$ cat src/rtl/xgmii_tx_frame_arbiter_if.sv
// XGMII TX frame arbiter bus bundle.
// Requester FIFO heads/pops, TX FIFO write port, control, counters.
interface xgmii_tx_frame_arbiter_if #(
  parameter int NUM_REQ = 2
);
  logic [72*NUM_REQ-1:0] req_dout;
  logic [NUM_REQ-1:0]    req_empty;
  logic [NUM_REQ-1:0]    req_rd_en;
  logic [71:0]           tx_din;
  logic                  tx_wr_en;
  logic                  tx_afull;
  logic                  arb_enable;
  logic [NUM_REQ-1:0]    grant;
  logic [31:0]           frame_cnt;
  logic [15:0]           drop_cnt;

  modport master (
    input  req_dout, req_empty, tx_afull, arb_enable,
    output req_rd_en, tx_din, tx_wr_en, grant,
    output frame_cnt, drop_cnt
  );

  modport slave (
    output req_dout, req_empty, tx_afull, arb_enable,
    input  req_rd_en, tx_din, tx_wr_en, grant,
    input  frame_cnt, drop_cnt
  );
endinterface

$ cat src/rtl/xgmii_tx_frame_arbiter.sv
// Frame-atomic round-robin arbiter onto the 72-bit XGMII TX FIFO.
// Ports: xgmii_clk, sys_rst (sync, active high), bus (master):
//   req_dout/req_empty/req_rd_en per-source FWFT heads and pops,
//   tx_din/tx_wr_en registered TX write, tx_afull stall,
//   arb_enable, grant (one-hot owner), frame_cnt, drop_cnt.
module xgmii_tx_frame_arbiter #(
  parameter int NUM_REQ   = 2,
  parameter int MAX_BEATS = 64
) (
  input logic                      xgmii_clk,
  input logic                      sys_rst,
  xgmii_tx_frame_arbiter_if.master bus
);
  localparam int IW = (NUM_REQ > 1) ? $clog2(NUM_REQ) : 1;
  localparam int BW = $clog2(MAX_BEATS + 1);
  // Forced end-of-frame word: only the last flag set.
  localparam logic [71:0] TERM = 72'h2_0000_0000_0000_0000;

  typedef enum logic [2:0] {
    IDLE, SOF, BODY, DISCARD, DONE
  } st_t;

  st_t                st, st_n;
  logic [IW-1:0]      own, own_n;
  logic [IW-1:0]      rr_ptr, rr_n;
  logic [BW-1:0]      beat_cnt, beat_n;
  logic               junk, junk_n;
  logic               ok, ok_n;
  logic [NUM_REQ-1:0] grant_n;
  logic               wr_n;
  logic [71:0]        din_n;
  logic               drop_inc;
  logic               pop;
  logic [71:0]        head;
  logic               own_empty;
  logic               own_rdy;
  logic               found;
  logic [IW-1:0]      pick;

  function automatic logic [IW-1:0] wrap(input int v);
    return IW'(v % NUM_REQ);
  endfunction

  function automatic logic [NUM_REQ-1:0] onehot(
    input logic [IW-1:0] i
  );
    logic [NUM_REQ-1:0] v;
    v = '0;
    v[i] = 1'b1;
    return v;
  endfunction

  always_comb begin
    head = '0;
    own_empty = 1'b1;
    for (int i = 0; i < NUM_REQ; i++) begin
      if (IW'(i) == own) begin
        head = bus.req_dout[72*i +: 72];
        own_empty = bus.req_empty[i];
      end
    end
  end

  assign own_rdy = ~own_empty & ~bus.tx_afull;

  // First non-empty source at or after rr_ptr.
  always_comb begin
    found = 1'b0;
    pick = rr_ptr;
    for (int k = 0; k < NUM_REQ; k++) begin
      if (!found &&
          !bus.req_empty[wrap(int'(rr_ptr) + k)]) begin
        found = 1'b1;
        pick = wrap(int'(rr_ptr) + k);
      end
    end
  end

  always_comb begin
    st_n = st;
    own_n = own;
    rr_n = rr_ptr;
    beat_n = beat_cnt;
    junk_n = junk;
    ok_n = ok;
    grant_n = bus.grant;
    wr_n = 1'b0;
    din_n = head;
    drop_inc = 1'b0;
    pop = 1'b0;
    unique case (st)
      IDLE: begin
        if (bus.arb_enable && found) begin
          own_n = pick;
          grant_n = onehot(pick);
          beat_n = '0;
          junk_n = 1'b0;
          ok_n = 1'b0;
          st_n = SOF;
        end
      end
      SOF: begin
        if (own_rdy) begin
          pop = 1'b1;
          if (head[64]) begin
            wr_n = 1'b1;
            beat_n = BW'(1);
            junk_n = 1'b0;
            ok_n = head[65];
            st_n = head[65] ? DONE : BODY;
          end else begin
            // One drop per contiguous run of junk.
            drop_inc = ~junk;
            junk_n = 1'b1;
          end
        end
      end
      BODY: begin
        if (own_rdy) begin
          if (head[64]) begin
            // Leave the new start for re-arbitration.
            wr_n = 1'b1;
            din_n = TERM;
            drop_inc = 1'b1;
            st_n = DONE;
          end else if (head[65]) begin
            pop = 1'b1;
            wr_n = 1'b1;
            beat_n = beat_cnt + BW'(1);
            ok_n = 1'b1;
            st_n = DONE;
          end else if (beat_cnt == BW'(MAX_BEATS - 1)) begin
            // Terminator takes the final beat slot.
            wr_n = 1'b1;
            din_n = TERM;
            drop_inc = 1'b1;
            st_n = DISCARD;
          end else begin
            pop = 1'b1;
            wr_n = 1'b1;
            beat_n = beat_cnt + BW'(1);
          end
        end
      end
      DISCARD: begin
        if (own_rdy) begin
          if (head[64]) begin
            st_n = DONE;
          end else begin
            pop = 1'b1;
            if (head[65]) st_n = DONE;
          end
        end
      end
      DONE: begin
        rr_n = wrap(int'(own) + 1);
        grant_n = '0;
        st_n = IDLE;
      end
      default: st_n = IDLE;
    endcase
    bus.req_rd_en = pop ? onehot(own) : '0;
  end

  always_ff @(posedge xgmii_clk) begin
    if (sys_rst) begin
      st <= IDLE;
      own <= '0;
      rr_ptr <= '0;
      beat_cnt <= '0;
      junk <= 1'b0;
      ok <= 1'b0;
      bus.grant <= '0;
      bus.tx_wr_en <= 1'b0;
      bus.tx_din <= '0;
      bus.frame_cnt <= '0;
      bus.drop_cnt <= '0;
    end else begin
      st <= st_n;
      own <= own_n;
      rr_ptr <= rr_n;
      beat_cnt <= beat_n;
      junk <= junk_n;
      ok <= ok_n;
      bus.grant <= grant_n;
      bus.tx_wr_en <= wr_n;
      if (wr_n) bus.tx_din <= din_n;
      if (st == DONE && ok)
        bus.frame_cnt <= bus.frame_cnt + 32'd1;
      if (drop_inc && bus.drop_cnt != 16'hFFFF)
        bus.drop_cnt <= bus.drop_cnt + 16'd1;
    end
  end
endmodule

$ cat src/flat_wrapper.sv
// flat-port wrapper written by rule: the top's interface ports become plain ports
module xgmii_tx_frame_arbiter_flat 
#(
  parameter int NUM_REQ   = 2,
  parameter int MAX_BEATS = 64
)
  (xgmii_clk, sys_rst, bus_req_dout, bus_req_empty, bus_tx_afull, bus_arb_enable, bus_req_rd_en, bus_tx_din, bus_tx_wr_en, bus_grant, bus_frame_cnt, bus_drop_cnt);
  xgmii_tx_frame_arbiter_if #(.NUM_REQ(NUM_REQ)) bus_i ();
  input logic xgmii_clk;
  input logic sys_rst;
  input wire logic [$bits(bus_i.req_dout)-1:0] bus_req_dout;
  input wire logic [$bits(bus_i.req_empty)-1:0] bus_req_empty;
  input wire logic [$bits(bus_i.tx_afull)-1:0] bus_tx_afull;
  input wire logic [$bits(bus_i.arb_enable)-1:0] bus_arb_enable;
  output wire logic [$bits(bus_i.req_rd_en)-1:0] bus_req_rd_en;
  output wire logic [$bits(bus_i.tx_din)-1:0] bus_tx_din;
  output wire logic [$bits(bus_i.tx_wr_en)-1:0] bus_tx_wr_en;
  output wire logic [$bits(bus_i.grant)-1:0] bus_grant;
  output wire logic [$bits(bus_i.frame_cnt)-1:0] bus_frame_cnt;
  output wire logic [$bits(bus_i.drop_cnt)-1:0] bus_drop_cnt;
  assign bus_i.req_dout = bus_req_dout;
  assign bus_i.req_empty = bus_req_empty;
  assign bus_i.tx_afull = bus_tx_afull;
  assign bus_i.arb_enable = bus_arb_enable;
  assign bus_req_rd_en = bus_i.req_rd_en;
  assign bus_tx_din = bus_i.tx_din;
  assign bus_tx_wr_en = bus_i.tx_wr_en;
  assign bus_grant = bus_i.grant;
  assign bus_frame_cnt = bus_i.frame_cnt;
  assign bus_drop_cnt = bus_i.drop_cnt;
  xgmii_tx_frame_arbiter #(.NUM_REQ(NUM_REQ), .MAX_BEATS(MAX_BEATS)) u_core (.xgmii_clk(xgmii_clk), .sys_rst(sys_rst), .bus(bus_i));
endmodule
$ cat config.mk
export PLATFORM = asap7
export DESIGN_NAME = xgmii_tx_frame_arbiter_flat
export DESIGN_NICKNAME = d
export VERILOG_FILES = /design/src/rtl/xgmii_tx_frame_arbiter_if.sv /design/src/rtl/xgmii_tx_frame_arbiter.sv /design/src/flat_wrapper.sv
export SDC_FILE = /design/constraint.sdc
export NUM_CORES = 1
export LEC_CHECK = 0
export BUFFER_PORTS_ARGS = -buffer_cell BUFx3_ASAP7_75t_R
export CORE_MARGIN = 1.2
export CORE_UTILIZATION = 57
export CORNER = TC
export CTS_CLUSTER_SIZE = 28
export DETAILED_ROUTE_END_ITERATION = 8
export PLACE_DENSITY = 0.88
export SETUP_SLACK_MARGIN = 10.0
export SYNTH_ARGS = -nofsm -noshare
export SYNTH_HDL_FRONTEND = slang
export SYNTH_SLANG_ARGS = --single-unit
$ cat constraint.sdc
# times in ps, capacitances in fF
create_clock -name xgmii_clk -period 630 [get_ports xgmii_clk]
set_input_delay 157.5 -clock xgmii_clk [delete_from_list [all_inputs] [get_ports xgmii_clk]]
set_output_delay 157.5 -clock xgmii_clk [all_outputs]
set_load 0.5 [all_outputs]
==> impl_metrics.yaml, run 1 <==
yosys:
  postSynth.topFlopCell: "DFFHQNx1"
  post-synth-top-area-fraction: 0.360
  asyncSetResetFlopFracSynth: 0
  syn-instance-count: 891
  netlist-cell-type-count: 34
  postSynthAreaPerCell_um2: 0.124
  ys_top_cells_by_count: "AND2x2 (163), INVx1 (146), DFFHQNx1 (137), AOI21x1 (77), OAI22x1 (71)"
  post_synth_main_area_contributors: "DFFHQNx1 (36%), AND2x2 (13%), OAI22x1 (9.3%)"
  synth.most_common_cell: "AND2x2"
  mappedNetlistNets: 1041
  synth_sequential_area_ratio: 0.360
  yosys_register_bits: 137
  yosysTopAreaCell: "DFFHQNx1"
  yosysWarningCount: 1
  synth.cell_area_um2: 111
placement:
  worst_setup_slack_before_clock_tree_synthesis_ps: 122
  hpwl_mm: 1.98
  portBuffers: 274
  place.gp.congestion: 0.564
clocking:
  post-cts-setup-buffer-count: 0
  cts_hold_repair.buffers: 0
  cts-root-buf: "BUFx4"
  cts-htree-levels: 4
  cts_resized: 0
  clock_latency_ps: 84
  cts-root-to-sink-buffers: 2
  cts_buffers: 17
  cts.sinks: 137
  cts_tree: "done"
  clk_transition_reported_paths_ps: 14
detailed_routing:
  drt_iter0_markers: 178
  detail-route-antenna-nets: 0
  route.vias.total: 8675
  dr.pass1.iters: 4
  highest_layer: "M5"
  detail_route.drc_violations: 0
  routed_wirelength_mm: 2.60
  routed-wl-m3_mm: 1.17
  dr_wl_m4_um: 353
  routedLengthm2_um: 941
  drt-wirelength-per-cell_um: 2.09
  via_per_inst: 6.97
setup_path:
  critical_path.max_fanout: 23
  worstSetupEndpointType: "output port"
  worst-endpoint-arrival_ps: 398
  cp_cell_sequence: "BUFx3, NAND2x1, OA21x2, OA21x2, AND3x1, AND2x2, BUFx3"
  worst_path_max_delay_cell: "DFFHQNx2"
  worst-setup-path-type: "reg2out"
  startpoint_class: "register"
  cp_data_required_time_ps: 473
  maximum_cell_stage_delay_along_the_critical_path_ps: 99
pwr:
  switch_pwr_w: 0.000294
  pwr-share-clk: 0.281
  power-per-cell-area_nw_per_um2: 6260
  internal-power_w: 0.000575
  power_share_of_the_combinational_group: 0.356
  p_sw_frac: 0.339
  leakage_nw: 144
  peakVddDrop_mv: 2.53
  seq_power_share: 0.363
worst_hold_path:
  min_delay_path_class: "reg2reg"
timing:
  fin_crit_ps: 555
  setup_ws_ps: 74.6
  finalSetupViolCount: 0
  fin_crit_sh: 0.882
  maxSlewHeadroom: 0.193
  clock.fmax_ghz: 1.80
  fin_tns_setup_ps: 0
  finalMaxSlewViolations: 0
  worst_pin_slew_ps: 258
  skew_ps: 6.11
  rsz0062_at_grt: "false"
  hold_violations: 0
finish:
  insertedDiodeCount: 0
  finish.net_count: 1280
  fraction_of_final_layout_cells_sized_beyond_drive_strength_1: 0.479
  synthToLayoutAreaGrowth_pct: 25.2
floorplanning:
  floorplan.initialDensity: 0.580
  fp.coreArea_um2: 191
  die_x_um: 16.3
  pin_count: 275
  die_h_um: 16.3
  design.die.area_um2: 267
  placement_rows: 51
grt:
  grt_pass1_vias: 7882
  globalRoute.totalOverflow: 0
  grt_max_degree: 99
  grt_pass1_wl_mm: 3.98
  all_layer_gr_usage: 0.115
flow_run:
  timing.max_cap.violations: 0
outcome:
  run_status: "complete, no violations"
area by class of cell:
| cell class | count | area, µm² |
|---|---|---|
| clock inverters | 9 | 0.773 |
| well taps | 102 | 2.97 |
| repair buffers | 282 | 24.9 |
| flip-flops and latches | 137 | 40.0 |
| multi-input cells | 546 | 59.7 |
| clock buffers | 23 | 4.11 |
| fillers | 1013 | 52.3 |
| inverters | 146 | 6.44 |
stage by stage:
step           hold slack, ps  cell area, µm²  cells  power (W)   util
6_report                 57.2             139   1245   0.000869  0.726
5_1_grt                  60.4             139   1245   0.000892  0.726
4_1_cts                  57.2             139   1245   0.000869  0.726
3_5_place_dp             56.4             134   1213   0.000631  0.701
3_3_place_gp             56.7             134   1213   0.000629  0.701
2_1_floorplan            54.6             111    891   0.000575      -
worst paths after layout:
check                               start                       to  slack, ps  cells past startpoint
hold / removal    u_core.bus.drop_cnt[15]  u_core.bus.drop_cnt[15]         57                      1
setup reg to reg               u_core.own     u_core.bus.tx_din[8]        172                      8
setup / recovery               u_core.own         bus_req_rd_en[1]         75                      7
hold reg to reg   u_core.bus.drop_cnt[15]  u_core.bus.drop_cnt[15]         57                      1
placed cells by master (no fill, tap or decap), types with 13 or more instances in the layout:
cell type  count
OR4x1         20
BUFx10        19
AO21x1        15
AND3x1        21
OA21x2        16
NAND2x1       16
OA211x2       19
DFFHQNx1     136
INVx1        144
XNOR2x2       13
OAI21x1       16
BUFx3        279
OAI22x1       71
AND2x2       163
OR3x1         29
AOI21x1       77
registers in the layout, indices dropped and copies added, names as in the netlist:
| signal | count |
|---|---|
| u_core.st | 3 |
| u_core.ok | 1 |
| u_core.bus.tx_wr_en | 1 |
| u_core.own | 1 |
| u_core.junk | 1 |
| u_core.rr_ptr | 1 |
| u_core.bus.grant | 2 |
| u_core.bus.tx_din | 72 |
| u_core.bus.frame_cnt | 32 |
| u_core.bus.drop_cnt | 16 |
| u_core.beat_cnt | 7 |
worst max-delay path: cells and delay by family, from the launching register on:
kind,cells,cell delay (ps)
flops,1,99
simple gates,3,89
buf+inv,2,69
compound gates,2,56
metal layers:
layer / vias to the layer above / GRT usage
M1: 3431 / -
M2: 4506 / 0.270
M3: 591 / 0.219
M4: 147 / 0.0412
M5: 0 / 0.0352
M6: 0 / 0
M7: - / 0
power by group through the flow:
stage                     Combinational [W]  Clock, W  Sequential, W
final                              0.000310  0.000244       0.000315
after global routing               0.000323  0.000253       0.000316
after CTS                          0.000309  0.000245       0.000315
after detailed placement           0.000307         0       0.000324
after global placement             0.000306         0       0.000323
after floorplan                    0.000261         0       0.000314
kinds of logic after synthesis:
| logic type | after synthesis | share of synthesized area |
|---|---|---|
| AOI/OAI and AO/OA | 229 | 0.260 |
| xor gates and xnor gates | 20 | 0.0298 |
| adders and majority gates | 1 | 0.00118 |
| buffers and inverters | 208 | 0.102 |
| DFF | 137 | 0.360 |
| and+or+nand+nor | 296 | 0.247 |
Note: power is estimated with default switching activity, not from simulation.
==> run 2, diff against run 1 <==
--- a/config.mk
+++ b/config.mk
@@ -6,12 +6,13 @@
 export NUM_CORES = 1
 export LEC_CHECK = 0
 export BUFFER_PORTS_ARGS = -buffer_cell BUFx3_ASAP7_75t_R
-export CORE_MARGIN = 1.2
+export CORE_MARGIN = 2.5
 export CORE_UTILIZATION = 57
 export CORNER = TC
 export CTS_CLUSTER_SIZE = 28
 export DETAILED_ROUTE_END_ITERATION = 8
 export PLACE_DENSITY = 0.88
+export REMOVE_ABC_BUFFERS = 1
 export SETUP_SLACK_MARGIN = 10.0
 export SYNTH_ARGS = -nofsm -noshare
 export SYNTH_HDL_FRONTEND = slang
==> impl_metrics.yaml, run 2 (same netlist as run 1, synthesis figures left out) <==
pwr:
  power-per-cell-area_nw_per_um2: 6690
  peakVddDrop_mv: 3.34
  leakage_nw: 147
grt:
  grt_pass1_wl_mm: 4.42
  grt_max_degree: 80
  grt_pass1_vias: 8069
  all_layer_gr_usage: 0.0966
  globalRoute.totalOverflow: 0
worst_hold_path:
  worst_hold_startpoint: "u_core.bus.drop_cnt[15]"
  min_delay_path_class: "reg2reg"
  worst_hold_endpoint: "u_core.bus.drop_cnt[15]"
  whs_path_depth: 1
flow_run:
  timing.max_cap.violations: 0
timing:
  rsz0062_at_grt: "false"
  holdWs_ps: 58.2
  finalSetupViolCount: 0
  skew_ps: 6.88
  fin_crit_ps: 547
  maxSlewHeadroom: 0.288
  hold_violations: 0
  fin_tns_setup_ps: 0
  worst_pin_slew_ps: 228
  setup_ws_ps: 83.5
  finalMaxSlewViolations: 0
  fin_crit_sh: 0.868
  clock.fmax_ghz: 1.83
setup_path:
  rrSetupSlack_ps: 158
  r2r_cells: 7
  r2r_end: "u_core.bus.tx_din[50]"
  regToRegStartpoint: "u_core.own"
  cp_data_required_time_ps: 473
  worst-setup-path-type: "reg2out"
  worst-endpoint-arrival_ps: 389
  worstSetupEndpointType: "output port"
  critical_path.max_fanout: 32
  startpoint_class: "register"
detailed_routing:
  drt-wirelength-per-cell_um: 2.37
  route.vias.total: 8639
  via_per_inst: 6.95
  routed_wirelength_mm: 2.95
  drt_iter0_markers: 189
  detail_route.drc_violations: 0
  dr.pass1.iters: 4
  detail-route-antenna-nets: 0
clocking:
  cts-root-to-sink-buffers: 2
  cts_resized: 0
  cts-root-buf: "BUFx4"
  cts.sinks: 137
  cts_buffers: 17
  cts_tree: "done"
  cts-htree-levels: 4
  cts_hold_repair.buffers: 0
  clk_transition_reported_paths_ps: 15
  post-cts-setup-buffer-count: 0
  clock_latency_ps: 85
finish:
  commonest_non_fill_non_tap_cells_in_the_layout: "BUFx3 (277), AND2x2 (163), INVx1 (144), DFFHQNx1 (136), AOI21x1 (77)"
  finish.net_count: 1280
  fraction_of_final_layout_cells_sized_beyond_drive_strength_1: 0.479
  registers.top_by_ff_count: "u_core.bus.tx_din"
  final_cells: 1243
  fillers: 941
  largest_registers: "u_core.bus.tx_din x72, u_core.bus.frame_cnt x32, u_core.bus.drop_cnt x16"
  largest_register_ff_count: 72
  insertedDiodeCount: 0
  layout_commonest_cell: "BUFx3"
  final_core_util: 0.750
  synthToLayoutAreaGrowth_pct: 26.7
placement:
  post-place-cells: 1211
  hpwl_mm: 2.37
  worst_setup_slack_before_clock_tree_synthesis_ps: 129
  portBuffers: 274
  place.gp.congestion: 0.567
outcome:
  run_status: "complete, no violations"
floorplanning:
  floorplan.initialDensity: 0.592
  pin_count: 275
  die_h_um: 18.9
  die_x_um: 18.9
  design.die.area_um2: 359
  fp.coreArea_um2: 187
  placement_rows: 50
[run 2: changes by cell type in the layout (fill, tap and decap cells not counted)]
cell | previous run | this run
INVx3 | 7 | 3
BUFx24 | 0 | 5
BUFx10 | 19 | 16
BUFx3 | 279 | 277
INVx6 | 0 | 2
BUFx6f | 2 | 5
BUFx2 | 3 | 2
[run 2: per-layer routing]
layer,vias to the layer above,GRT usage,routed length [µm]
M1,3432,-,-
M2,4442,0.183,946
M3,575,0.183,1360
M4,190,0.0511,345
M5,0,0.0594,300
M6,0,0,0
M7,-,0,0
[run 2: cell type report]
type,instances,area [µm²],area share
well taps,100,2.92,0.0208
multi-input cells,546,59.7,0.425
flip-flops and latches,137,40.0,0.284
repair buffers,282,25.0,0.178
clock buffers,25,5.82,0.0414
clock inverters,7,0.714,0.00509
inverters,146,6.44,0.0459
[run 2: power by group]
part / switching, W / internal (W) / total (W) / leakage [nW]
sequential: 0.0000233 / 0.000293 / 0.000316 / 30.1
clock: 0.000114 / 0.000202 / 0.000316 / 9.78
combinational: 0.000164 / 0.000143 / 0.000307 / 107
total: 0.000301 / 0.000639 / 0.000940 / 147
[run 2: worst max path at each step]
stage | start | to | slack (ps)
global route | u_core.own | bus_req_rd_en[0] | 66
CTS | u_core.own | bus_req_rd_en[0] | 79
finish | u_core.own | bus_req_rd_en[0] | 83
floorplan | u_core.own | bus_req_rd_en[0] | -359
detailed placement | bus_req_empty[0] | bus_req_rd_en[0] | 129
global placement | bus_req_empty[0] | bus_req_rd_en[0] | 131
[run 2: worst max-delay path: stages (launching register included)]
cell and delay [ps]:
DFFHQNx2 108, NAND2x1 42, OA211x2 53, OA21x2 30, AND3x1 29, AND2x2 23
BUFx3 17
[run 2: stage by stage]
stage	total power, W	area (µm²)
6_report	0.000940	140
5_1_grt	0.000964	140
4_1_cts	0.000942	140
3_5_place_dp	0.000632	134
3_3_place_gp	0.000630	134
2_1_floorplan	0.000559	106
==> run 3, diff against run 2 <==
--- a/config.mk
+++ b/config.mk
@@ -11,7 +11,7 @@
 export CORNER = TC
 export CTS_CLUSTER_SIZE = 28
 export DETAILED_ROUTE_END_ITERATION = 8
-export PLACE_DENSITY = 0.88
+export PLACE_DENSITY_LB_ADDON = 0.2
 export REMOVE_ABC_BUFFERS = 1
 export SETUP_SLACK_MARGIN = 10.0
 export SYNTH_ARGS = -nofsm -noshare
==> impl_metrics.yaml, run 3 (same netlist as run 1, synthesis figures left out) <==
flow_run:
  timing.max_cap.violations: 0
floorplanning:
  fp.coreArea_um2: 187
  die_h_um: 18.9
  placement_rows: 50
  design.die.area_um2: 359
  pin_count: 275
  die_x_um: 18.9
  floorplan.initialDensity: 0.592
finish:
  largest_register_ff_count: 72
  final_core_util: 0.748
  final_cells: 1242
  finalInstanceArea_um2: 140
  layout.area.seq_um2: 40.0
  synthToLayoutAreaGrowth_pct: 26.4
  registers.top_by_ff_count: "u_core.bus.tx_din"
  fraction_of_final_layout_cells_sized_beyond_drive_strength_1: 0.478
  insertedDiodeCount: 0
  multiInputGateArea_um2: 59.7
  finish.net_count: 1279
  largest_registers: "u_core.bus.tx_din x72, u_core.bus.frame_cnt x32, u_core.bus.drop_cnt x16"
  layout_commonest_cell: "BUFx3"
  fillers: 979
  commonest_non_fill_non_tap_cells_in_the_layout: "BUFx3 (277), AND2x2 (163), INVx1 (144), DFFHQNx1 (136), AOI21x1 (77)"
timing:
  maxSlewHeadroom: 0.0287
  finalMaxSlewViolations: 0
  skew_ps: 5.18
  finalSetupViolCount: 0
  clock.fmax_ghz: 1.98
  worst_pin_slew_ps: 311
  hold_violations: 0
  fin_crit_ps: 506
  rsz0062_at_grt: "false"
  fin_crit_sh: 0.804
pwr:
  leakage_nw: 146
  power-per-cell-area_nw_per_um2: 6630
  peakVddDrop_mv: 2.43
clocking:
  clock_latency_ps: 84
  cts_buffers: 17
  cts_resized: 0
  cts-htree-levels: 4
  post-cts-setup-buffer-count: 0
  cts.sinks: 137
  clk_transition_reported_paths_ps: 16
  cts_tree: "done"
  cts-root-to-sink-buffers: 2
  cts-root-buf: "BUFx4"
  cts_hold_repair.buffers: 0
setup_path:
  critical_path.max_fanout: 5
  worstSetupEndpointType: "output port"
  worst-endpoint-arrival_ps: 349
  rrSetupSlack_ps: 182
  worst-setup-path-type: "reg2out"
  startpoint_class: "register"
  regToRegStartpoint: "u_core.st[1]"
  cp_data_required_time_ps: 473
  r2r_end: "u_core.bus.tx_din[12]"
  r2r_cells: 7
worst_hold_path:
  worst_hold_endpoint: "u_core.bus.drop_cnt[15]"
  min_delay_path_class: "reg2reg"
  whs_path_depth: 1
  worst_hold_startpoint: "u_core.bus.drop_cnt[15]"
grt:
  grt_pass1_vias: 8064
  all_layer_gr_usage: 0.0948
  grt_pass1_wl_mm: 4.37
  globalRoute.totalOverflow: 0
  grt_max_degree: 75
detailed_routing:
  detail_route.drc_violations: 0
  route.vias.total: 8689
  via_per_inst: 7.00
  drt_iter0_markers: 231
  drt-wirelength-per-cell_um: 2.31
  routed_wirelength_mm: 2.87
  dr.pass1.iters: 5
  detail-route-antenna-nets: 0
placement:
  portBuffers: 274
  place.gp.congestion: 0.573
  placedInstanceArea_um2: 134
  post-place-cells: 1210
  hpwl_mm: 2.25
outcome:
  run_status: "complete, no violations"
run 3: cell count changes in the layout (fill, tap and decap cells not counted), sizes merged:
| cell | change |
|---|---|
| BUF | +1 |
| INV | -2 |
run 3: metal layers:
| layer | routed length [µm] | vias up | part of all wire | track usage |
|---|---|---|---|---|
| M6 | 2 | 0 | 0.00070 | 0 |
| M5 | 285 | 4 | 0.099 | 0.0575 |
| M3 | 1250 | 603 | 0.43 | 0.171 |
| M7 | 0 | - | 0 | 0 |
| M1 | - | 3429 | - | - |
| M2 | 970 | 4465 | 0.34 | 0.187 |
| M4 | 361 | 188 | 0.13 | 0.0536 |
run 3: cell type report:
class,instances,area share
well taps,100,0.0208
repair buffers,281,0.177
flip-flops and latches,137,0.285
multi-input cells,546,0.426
inverters,146,0.0460
clock inverters,5,0.00281
clock buffers,27,0.0424
run 3: worst max-delay path: stages, from the launching register on:
cell and delay (ps):
DFFHQNx1 68, OR5x1 56, NOR3x1 32, NAND2x1 23, AO21x1 25, AND3x1 20, AND2x2 21, BUFx3 18
run 3: where the power goes:
group,internal (W),switching [W]
Sequential,0.000293,0.0000206
Clock,0.000201,0.000106
Combinational,0.000143,0.000165
run 3: how the worst max path moves through the flow:
stage | startpoint | end | slack [ps] | cells past startpoint
floorplan | u_core.own | bus_req_rd_en[0] | -359 | 6
global placement | bus_req_empty[0] | bus_req_rd_en[1] | 138 | 7
finish | u_core.beat_cnt[1] | bus_req_rd_en[1] | 124 | 7
detailed placement | bus_req_empty[0] | bus_req_rd_en[1] | 137 | 7
CTS | u_core.beat_cnt[3] | bus_req_rd_en[1] | 123 | 7
global route | u_core.beat_cnt[1] | bus_req_rd_en[1] | 109 | 7
run 3: metrics by stage:
stage                     hold slack, ps  setup WS, ps  power [W]  setup TNS [ps]
after floorplan                     53.6          -359   0.000559          -32838
after detailed placement            58.4           137   0.000631               0
final                               57.6           124   0.000930               0
after CTS                           58.7           123   0.000932               0
after global routing                60.9           109   0.000955               0
after global placement              56.9           138   0.000629               0
